[config.mk]
export PLATFORM = asap7
export DESIGN_NAME = peak_packer
export DESIGN_NICKNAME = d
export VERILOG_FILES = /design/src/rtl/peak_packer.sv
export SDC_FILE = /design/constraint.sdc
export NUM_CORES = 1
export LEC_CHECK = 0
export BUFFER_PORTS_ARGS = -buffer_cell BUFx2_ASAP7_75t_R
export CAP_MARGIN = 20
export CORE_MARGIN = 0.5
export CORE_UTILIZATION = 30
export CORNER = WC
export CTS_CLUSTER_DIAMETER = 15
export DETAILED_ROUTE_END_ITERATION = 8
export GPL_ROUTABILITY_DRIVEN = 1
export PLACE_DENSITY_LB_ADDON = 0.1
export SKIP_CTS_REPAIR_TIMING = 1
export SLEW_MARGIN = 5
export SYNTH_ARGS = -nofsm -noshare
export SYNTH_HDL_FRONTEND = slang
export SYNTH_SLANG_ARGS = --single-unit
[constraint.sdc]
# times in ps, capacitances in fF
create_clock -name clk -period 1174 [get_ports clk]
set_input_delay 58.7 -clock clk [delete_from_list [all_inputs] [get_ports clk]]
set_output_delay 58.7 -clock clk [all_outputs]
set_load 5 [all_outputs]
[src/rtl/peak_packer.sv]
// peak_packer: double-buffers peak records and serializes each committed frame as SYNC, seq, record bytes, XOR checksum.
module peak_packer #(
    parameter int NPEAKS = 4,
    parameter logic [7:0] SYNC = 8'hA5
) (
    input  logic        clk,
    input  logic        reset,
    input  logic        sink_valid,
    input  logic        sink_sop,
    input  logic        sink_eop,
    input  logic [23:0] sink_freq,
    input  logic [15:0] sink_phaseA,
    input  logic [15:0] sink_phaseB,
    output logic        source_valid,
    input  logic        source_ready,
    output logic [7:0]  source_data,
    output logic        source_sop,
    output logic        source_eop,
    output logic [7:0]  drop_count
);
    localparam int IW = $clog2(NPEAKS + 1);
    localparam int RW = NPEAKS > 1 ? $clog2(NPEAKS) : 1;
    typedef enum logic [2:0] {ST_IDLE, ST_SYNC, ST_SEQ, ST_DATA, ST_CSUM} state_t;
    state_t state_q, state_d;
    logic [1:0] full_q, full_d, rel_v, free_v, n_drop;
    logic tx_q, tx_d, bank_q, bank_d, cap_q, cap_d, skip_q, skip_d;
    logic valid_q, valid_d, sop_q, sop_d, eop_q, eop_d;
    logic [7:0] data_q, data_d, csum_q, csum_d, seq_q, seq_d, drop_q, drop_d, nxt;
    logic [RW-1:0] rec_q, rec_d, nrec, rd_rec, widx;
    logic [2:0] byte_q, byte_d, nbyte, rd_byte;
    logic [IW-1:0] idx_q, idx_d;
    logic [6:0][7:0] mem_q [2][NPEAKS];
    logic [6:0][7:0] rd_bytes;
    logic we, wbank, sel, commit, cbank, last, rel, other;
    always_comb begin
        rel = state_q == ST_CSUM && source_ready;
        last = byte_q == 3'd6 && rec_q == RW'(NPEAKS - 1);
        nrec = byte_q == 3'd6 ? rec_q + RW'(1) : rec_q;
        nbyte = byte_q == 3'd6 ? 3'd0 : byte_q + 3'd1;
        rd_rec = state_q == ST_SEQ ? '0 : nrec;
        rd_byte = state_q == ST_SEQ ? 3'd0 : nbyte;
        rd_bytes = mem_q[tx_q][rd_rec];
        nxt = rd_bytes[3'd6 - rd_byte];
        other = full_q[~tx_q];
        state_d = state_q;
        tx_d = tx_q;
        rec_d = rec_q;
        byte_d = byte_q;
        csum_d = csum_q;
        seq_d = seq_q;
        valid_d = valid_q;
        data_d = data_q;
        sop_d = sop_q;
        eop_d = eop_q;
        if (state_q == ST_IDLE) begin
            if (|full_q) begin
                state_d = ST_SYNC;
                tx_d = ~full_q[0];
                valid_d = 1'b1;
                data_d = SYNC;
                sop_d = 1'b1;
                eop_d = 1'b0;
                csum_d = SYNC;
            end
        end else if (source_ready) begin
            unique case (state_q)
                ST_SYNC: begin
                    state_d = ST_SEQ;
                    data_d = seq_q;
                    sop_d = 1'b0;
                    csum_d = csum_q ^ seq_q;
                end
                ST_SEQ: begin
                    state_d = ST_DATA;
                    rec_d = '0;
                    byte_d = 3'd0;
                    data_d = nxt;
                    csum_d = csum_q ^ nxt;
                end
                ST_DATA: begin
                    state_d = last ? ST_CSUM : ST_DATA;
                    rec_d = nrec;
                    byte_d = nbyte;
                    data_d = last ? csum_q : nxt;
                    eop_d = last;
                    csum_d = last ? csum_q : csum_q ^ nxt;
                end
                ST_CSUM: begin
                    // the other bank is already committed: start its SYNC with no idle cycle
                    state_d = other ? ST_SYNC : ST_IDLE;
                    tx_d = ~tx_q;
                    seq_d = seq_q + 8'd1;
                    valid_d = other;
                    sop_d = other;
                    eop_d = 1'b0;
                    data_d = other ? SYNC : 8'h00;
                    csum_d = SYNC;
                end
                default: state_d = ST_IDLE;
            endcase
        end
    end
    always_comb begin
        rel_v = {rel & tx_q, rel & ~tx_q};
        free_v = ~full_q | rel_v;
        sel = ~free_v[0];
        cap_d = cap_q;
        skip_d = skip_q;
        bank_d = bank_q;
        idx_d = idx_q;
        n_drop = 2'd0;
        commit = 1'b0;
        we = 1'b0;
        wbank = sink_sop ? sel : bank_q;
        widx = sink_sop ? '0 : RW'(idx_q);
        if (sink_valid) begin
            if (sink_sop) begin
                n_drop = |free_v ? 2'(cap_q) + 2'(sink_eop && NPEAKS != 1) : 2'd1;
                we = |free_v;
                commit = |free_v && sink_eop && NPEAKS == 1;
                cap_d = |free_v && !sink_eop;
                skip_d = !(|free_v) && !sink_eop;
                bank_d = sel;
                idx_d = IW'(1);
            end else if (cap_q) begin
                if (idx_q == IW'(NPEAKS)) begin
                    n_drop = 2'd1;
                    cap_d = 1'b0;
                    skip_d = !sink_eop;
                end else begin
                    we = 1'b1;
                    idx_d = idx_q + IW'(1);
                    commit = sink_eop && idx_q == IW'(NPEAKS - 1);
                    n_drop = 2'(sink_eop && idx_q != IW'(NPEAKS - 1));
                    cap_d = !sink_eop;
                end
            end else begin
                // a stray frame counts once; the rest of it is skipped until its eop
                n_drop = 2'(!skip_q);
                skip_d = !sink_eop;
            end
        end
        cbank = wbank;
        full_d = (full_q & ~rel_v) | (commit ? (cbank ? 2'b10 : 2'b01) : 2'b00);
        drop_d = drop_q > 8'hFF - 8'(n_drop) ? 8'hFF : drop_q + 8'(n_drop);
    end
    always_ff @(posedge clk) begin
        if (we) mem_q[wbank][widx] <= {sink_freq, sink_phaseA, sink_phaseB};
    end
    always_ff @(posedge clk) begin
        if (!reset) begin
            state_q <= ST_IDLE;
            full_q <= 2'b00;
            tx_q <= 1'b0;
            rec_q <= '0;
            byte_q <= 3'd0;
            csum_q <= 8'h00;
            seq_q <= 8'h00;
            valid_q <= 1'b0;
            data_q <= 8'h00;
            sop_q <= 1'b0;
            eop_q <= 1'b0;
            cap_q <= 1'b0;
            skip_q <= 1'b0;
            bank_q <= 1'b0;
            idx_q <= '0;
            drop_q <= 8'h00;
        end else begin
            state_q <= state_d;
            full_q <= full_d;
            tx_q <= tx_d;
            rec_q <= rec_d;
            byte_q <= byte_d;
            csum_q <= csum_d;
            seq_q <= seq_d;
            valid_q <= valid_d;
            data_q <= data_d;
            sop_q <= sop_d;
            eop_q <= eop_d;
            cap_q <= cap_d;
            skip_q <= skip_d;
            bank_q <= bank_d;
            idx_q <= idx_d;
            drop_q <= drop_d;
        end
    end
    assign source_valid = valid_q;
    assign source_data = data_q;
    assign source_sop = sop_q;
    assign source_eop = eop_q;
    assign drop_count = drop_q;
endmodule

==> metrics.csv, run 1 <==
metric;value;unit
clock-pin slew on the worst setup and hold paths;23;ps
DIE HEIGHT;35.67;µm
largest area contributor in the netlist;DFFHQNx1;
Clock Skews;13.71;ps
Die ar.;1272;µm²
CTS H-Tree Depth;2;
dpl hpwl;6.249;mm
most numerous cell on the critical path;AND4x1;
Hold/Removal Path Class;in2reg;
CTS Buffer Depth;3;
Slew Viols, Final;0;
M3 WL post-DR;4.992;mm
DR vias/cell;8.278;
Wirelength per Cell;3.322;µm
Worst slew margin;0.06121;
GRT Overall Usage;0.09536;
Mapped Avg Cell Area;0.1307;µm²
CP Data Arrival Time;994;ps
DRT M2 WL;4.677;mm
CP Launch Type;register;
gr ovfl total;0;
# rows;128;
YS warnings;1;
Min Clock Period, post-route;885.0;ps
IO Count;81;
library cells used by synthesis;44;
Final nets;2849;
IO Port Bufs;80;
DR WL M4;565;µm
CP max stage cell;DFFHQNx1;
sequential-to-total area share from yosys stat;0.4051;
DRT Pass-1 Iters;4;
ANT cells;0;
share of cells above drive strength 1;0.2163;
CTS tree;built;
Post-Route WL;10.40;mm
post-synth top area share;0.4051;
outcome;finished clean;
final setup vio count;0;
Post-DRT Antenna Nets;0;
top cells by area, synth;DFFHQNx1 41%, AO21x1 13%, NOR2x1 11%;
number of buffers created by CTS;35;
synthesized flop and latch total;501;
Worst Setup End Kind;register;
largest net degree at the start of global routing;77;
crit-path cells;INVx1 -> OR3x1 -> OA21x2 -> BUFx2 -> AND4x1 -> AO221x1 -> AND4x1 -> OA33x2 -> OR3x1 -> AND4x1;
max-cap viol count;0;
syn nets;2823;
vias;25930;
Mapped Area;360.6;µm²
DIE WIDTH;35.67;µm
VDD IR max;0.9109;mV
CP Class;reg2reg;
Worst Path Max Fanout;22;
Worst-Skew Late Latency;140;ps
routability cong.;0.5485;
CTS sink count;501;
FMAX;1130;MHz
DR top layer;M5;
Residual DRC;0;
WP data required;1283;ps
initial core utilization;0.3014;
CP max stage delay;137;ps
Syn Inst Count;2760;
Core Area;1196;µm²
Final Hold Viols;0;
Power, Total;1.191;mW
PwrDens;3102;nW/µm²
Least-Margin Pin Slew;300.4;ps
Initial DRC Count;547;
RSZ-0062 raised after global routing;no;
wire length of the first global-routing pass;14.65;mm
total negative slack;0;ps
FF-to-FF setup slack;289;ps
clk root buf;BUFx8;
vias in the first global route;22270;
Final period util;0.7538;
leakage power;4551;nW
Layout area overhead;6.461;%
kinds of logic after synthesis:
group	count (synthesis)	synth area share
buffers and inverters	362	0.06740
AO/OA/AOI/OAI	882	0.2689
AND/OR/NAND/NOR	1005	0.2542
adder cells (fa/ha/maj)	3	0.001294
XOR/XNOR	7	0.003113
flip-flops	501	0.4051
routing by layer:
layer / track usage / vias to the layer above
M7: 0 / -
M6: 0 / 0
M4: 0.01681 / 121
M1: - / 9723
M5: 0.01520 / 0
M3: 0.1943 / 1119
M2: 0.2354 / 14960
critical path, delay by kind of cell (launching register included):
family | cells | cell delay [ps]
AO/OA/AOI/OAI | 3 | 230
buffers and inverters | 2 | 166
flip-flops | 1 | 137
AND/OR/NAND/NOR | 5 | 301
area by class of cell:
cell class | instances | area (µm²)
fill | 5542 | 812.4
multi-input combinational | 1897 | 190.2
sequential | 501 | 146.1
timing repair buffer | 250 | 19.55
clock buffer | 50 | 12.74
tap | 321 | 9.360
inverter | 101 | 4.476
clock inverter | 12 | 1.429
stage by stage:
stage | hold slack (ps) | worst slack [ps] | instances | util | cell area [µm²]
after floorplan | 71.43 | 518.3 | 2760 | - | 360.6
after global placement | 83.52 | 314.5 | 2952 | 0.3019 | 361.1
after detailed placement | 85.58 | 300.2 | 2952 | 0.3019 | 361.1
after CTS | -43.93 | 292.8 | 3014 | 0.3137 | 375.3
after global routing | 0.5659 | 266.8 | 3132 | 0.3209 | 383.9
final | 8.263 | 289.0 | 3132 | 0.3209 | 383.9
cells in the mapped netlist, drive strengths merged:
library cell  number
AO21             548
DFFHQN           501
NOR2             471
BUF              261
NAND2            128
AND4             126
INV              101
AND3              81
OA211             78
AND2              59
OR3               58
OA21              50
AO211             43
AOI211            34
OR4               30
OR5               30
OAI21             27
AOI21             26
AO32              23
OA31              16
OR2               11
AO31              10
AND5               7
OA33               7
AO221              6
XNOR2              6
OA22               5
NAND3              3
AO22               2
AOI221             2
MAJ                2
OAI22              2
AO33               1
FA                 1
NOR3               1
OA221              1
OA222              1
XOR2               1
power by group:
group | internal [mW] | total [mW] | leakage [nW] | switching, mW
Sequential | 0.502 | 0.548 | 1590 | 0.0453
Clock | 0.181 | 0.336 | 291 | 0.155
Combinational | 0.149 | 0.307 | 2670 | 0.155
Total | 0.832 | 1.19 | 4550 | 0.355
state kept, by name, indices dropped and copies added (netlist names), 2 cells and up, named ones only:
name,count
byte_q,3
seq_q,8
rec_q,2
source_data,8
drop_count,8
mem_q,448
idx_q,3
csum_q,8
state_q,3
full_q,2
cells in the final DEF, fill, tap and decap left out, types with 5 or more instances in the layout:
cell / netlist / layout
AND2x2: 59 / 59
AND3x1: 80 / 80
AND4x1: 126 / 126
AND5x1: 7 / 7
AO211x2: 43 / 43
AO21x1: 548 / 547
AO221x1: 6 / 6
AO31x2: 10 / 10
AO32x1: 23 / 23
AOI211x1: 34 / 34
AOI21x1: 26 / 26
BUFx16f: 0 / 30
BUFx2: 239 / 217
BUFx3: 11 / 15
BUFx4f: 4 / 6
BUFx5: 0 / 17
BUFx6f: 7 / 5
BUFx8: 0 / 5
DFFHQNx1: 501 / 500
INVx1: 100 / 99
INVx3: 0 / 8
NAND2x1: 128 / 128
NOR2x1: 471 / 471
OA211x2: 78 / 78
OA21x2: 50 / 50
OA22x2: 5 / 5
OA31x2: 16 / 16
OA33x2: 7 / 7
OAI21x1: 27 / 27
OR2x2: 10 / 10
OR3x1: 58 / 58
OR4x1: 30 / 30
OR5x1: 30 / 30
XNOR2x2: 6 / 6
path summary, 6_finish.rpt:
kind	end	depth (start not counted)	start
worst min register to register	drop_count[7]$_SDFF_PN0_	1	drop_count[7]$_SDFF_PN0_
worst max-delay path	csum_q[2]$_SDFFE_PN0P_	10	state_q[2]$_SDFFE_PN0P_
worst min-delay path	mem_q[1][120]$_DFFE_PP_	3	sink_phaseB[8]
worst max register to register	csum_q[2]$_SDFFE_PN0P_	10	state_q[2]$_SDFFE_PN0P_
Note: power is estimated with default switching activity, not from simulation.
==> run 2: changes to the inputs <==
Settings changed: ABC_AREA from default to 1.
Clock period 1174 ps to 740 ps, I/O delays scaled along.
==> run 2 against run 1 <==
  * Fmax increased by 29%
  * Wire length decreased by 6.9%
  * Synthesized area up 4.3%
  * Critical path type unchanged
  * Sequential cell count unchanged
  * Sequential power increased by 44%
  * Register-to-register slack lost 240 ps
  * Utilization grew 1.4 points
  * Highest routed layer unchanged
  * Global-route usage fell by 1.0 points
==> metrics.csv, run 2 <==
metric;value;unit;change
most frequent cells in the layout;500 x DFFHQNx1, 442 x NOR2x1, 425 x NAND2x1;;
max FFs per register;448;;unchanged
top cells by area, synth;DFFHQNx1 39%, NOR2x1 10%, NAND2x1 9.9%;;
Final Hold Viols;0;;unchanged
Mapped Area;376.1;µm²;+4.3%
clk root buf;BUFx8;;
clock-pin slew on the worst setup and hold paths;23;ps;about the same
CTS Buffer Depth;3;;unchanged
total negative slack;0;ps;unchanged
Die ar.;1326;µm²;+4.2%
synthesized flop and latch total;501;;unchanged
FMAX;1455;MHz;+29%
Worst-Skew Late Latency;135;ps;-4 ps
Post-Route WL;9.682;mm;-6.9%
dpl hpwl;6.665;mm;+6.7%
vias;25940;;+0.054%
CTS sink count;501;;unchanged
Worst R2R Path Depth;14;;+4
pre-CTS setup slack;66.40;ps;-233.8 ps
final setup vio count;0;;unchanged
number of buffers created by CTS;34;;-2.9%
VDD IR max;1.390;mV;+53%
WP data required;851;ps;-431 ps
DIE WIDTH;36.41;µm;+2.1%
CP Class;reg2reg;;
DRT Pass-1 Iters;5;;+1
share of cells above drive strength 1;0.2738;;+0.05752
Hold/Removal Path Class;in2reg;;
library cells used by synthesis;41;;-6.8%
routability cong.;0.5680;;+3.6%
Initial DRC Count;388;;-29%
CTS tree;built;;
Slew Viols, Final;0;;unchanged
post-synth top area share;0.3884;;-0.01671
leakage power;5510;nW;+21%
GRT Overall Usage;0.08506;;-0.01030
count leader, synth;DFFHQNx1;;
setup ws final;52.72;ps;-236.3 ps
Min Clock Period, post-route;687.3;ps;-197.7 ps
YS warnings;1;;unchanged
syn nets;3168;;+12%
max-cap viol count;0;;unchanged
Least-Margin Pin Slew;217.6;ps;-82.83 ps
# rows;130;;+1.6%
DIE HEIGHT;36.41;µm;+2.1%
RSZ-0062 raised after global routing;no;;
IO Port Bufs;80;;unchanged
Layout area overhead;10.23;%;
Wirelength per Cell;2.635;µm;-21%
Final nets;3391;;+19%
ANT cells;0;;unchanged
asr flop ratio synth;0;;unchanged
wire length of the first global-routing pass;13.78;mm;-6.0%
CP Data Arrival Time;799;ps;-195 ps
Syn Inst Count;3105;;+13%
most common cell after layout, fill and taps aside;DFFHQNx1;;
synth cell count leaders;501 x DFFHQNx1, 442 x NOR2x1, 425 x NAND2x1;;
Most used DFF post-synth;DFFHQNx1;;
sequential-to-total area share from yosys stat;0.3884;;-0.01671
largest net degree at the start of global routing;54;;-30%
largest area contributor in the netlist;DFFHQNx1;;
gr ovfl total;0;;unchanged
Final period util;0.9288;;+0.1749
PwrDens;3909;nW/µm²;+26%
Top reg by flops;mem_q;;
CP Launch Type;register;;
Worst Path Max Fanout;24;;+9.1%
Core Area;1240;µm²;+3.6%
Worst Setup End Kind;register;;
IO Count;81;;unchanged
DR vias/cell;7.059;;-15%
Post-DRT Antenna Nets;0;;unchanged
Clock Skews;12.06;ps;-1.655 ps
CTS H-Tree Depth;2;;unchanged
outcome;finished clean;;
initial core utilization;0.3034;;+0.001977
Worst slew margin;0.3201;;+0.2588
Mapped Avg Cell Area;0.1211;µm²;-7.3%
vias in the first global route;22490;;+1.0%
Residual DRC;0;;unchanged
worst hold path stage count;4;;+1
run 2: worst max-delay path: stages, from the launching register on:
cell	delay, ps
DFFHQNx1	114
NAND2x2	28
INVx3	23
AND3x4	43
INVx3	19
NAND2x1	18
OA21x2	42
INVx1	19
AO21x1	44
AO21x1	42
OR2x2	82
BUFx5	84
NAND2x1	29
OA21x2	35
BUFx2	26
run 2: final timing paths:
kind	end	start	slack (ps)
setup / recovery	mem_q[1][171]$_DFFE_PP_	state_q[1]$_SDFFE_PN0P_	53
hold / removal	mem_q[1][86]$_DFFE_PP_	sink_phaseA[14]	9
hold reg to reg	mem_q[0][217]$_DFFE_PP_	mem_q[0][217]$_DFFE_PP_	97
setup reg to reg	mem_q[1][171]$_DFFE_PP_	state_q[1]$_SDFFE_PN0P_	53
run 2: kinds of logic after synthesis:
kind of cell | synth area share
and+or+nand+nor | 0.2298
adders and majority gates | 0.0005427
DFF | 0.3884
buffers and inverters | 0.09020
AOI/OAI and AO/OA | 0.2867
xor gates and xnor gates | 0.004264
run 2: stage by stage:
| stage | util | total power [mW] | hold slack (ps) | cells | area [µm²] |
|---|---|---|---|---|---|
| 2_1_floorplan | - | 1.038 | 54.14 | 3105 | 376.1 |
| 3_3_place_gp | 0.3107 | 1.081 | 79.57 | 3408 | 385.1 |
| 3_5_place_dp | 0.3107 | 1.081 | 79.36 | 3408 | 385.1 |
| 4_1_cts | 0.3221 | 1.618 | -73.90 | 3465 | 399.3 |
| 5_1_grt | 0.3345 | 1.673 | 0.02343 | 3675 | 414.6 |
| 6_report | 0.3345 | 1.621 | 9.425 | 3675 | 414.6 |
run 2: area by class of cell:
cell class,count,area [µm²]
Clock buffer,52,13.75
Clock inverter,5,0.4666
Fill cell,6007,825.0
Inverter,370,16.43
Multi-Input combinational cell,2022,196.1
Sequential cell,501,146.1
Tap cell,326,9.506
Timing Repair Buffer,399,32.24
run 2: power by group:
part | leakage [nW] | switching [mW] | internal, mW | total, mW
sequential | 1500 | 0.0344 | 0.751 | 0.787
combinational | 3710 | 0.133 | 0.154 | 0.291
clock | 302 | 0.237 | 0.305 | 0.543
total | 5510 | 0.405 | 1.21 | 1.62
run 2: layer usage:
layer / GRT usage / up-vias / routed length (µm)
M1: - / 10360 / -
M2: 0.2189 / 14710 / 4532
M3: 0.1670 / 769 / 4535
M4: 0.01729 / 103 / 492
M5: 0.01013 / 0 / 123
M6: 0 / 0 / 0
M7: 0 / - / 0
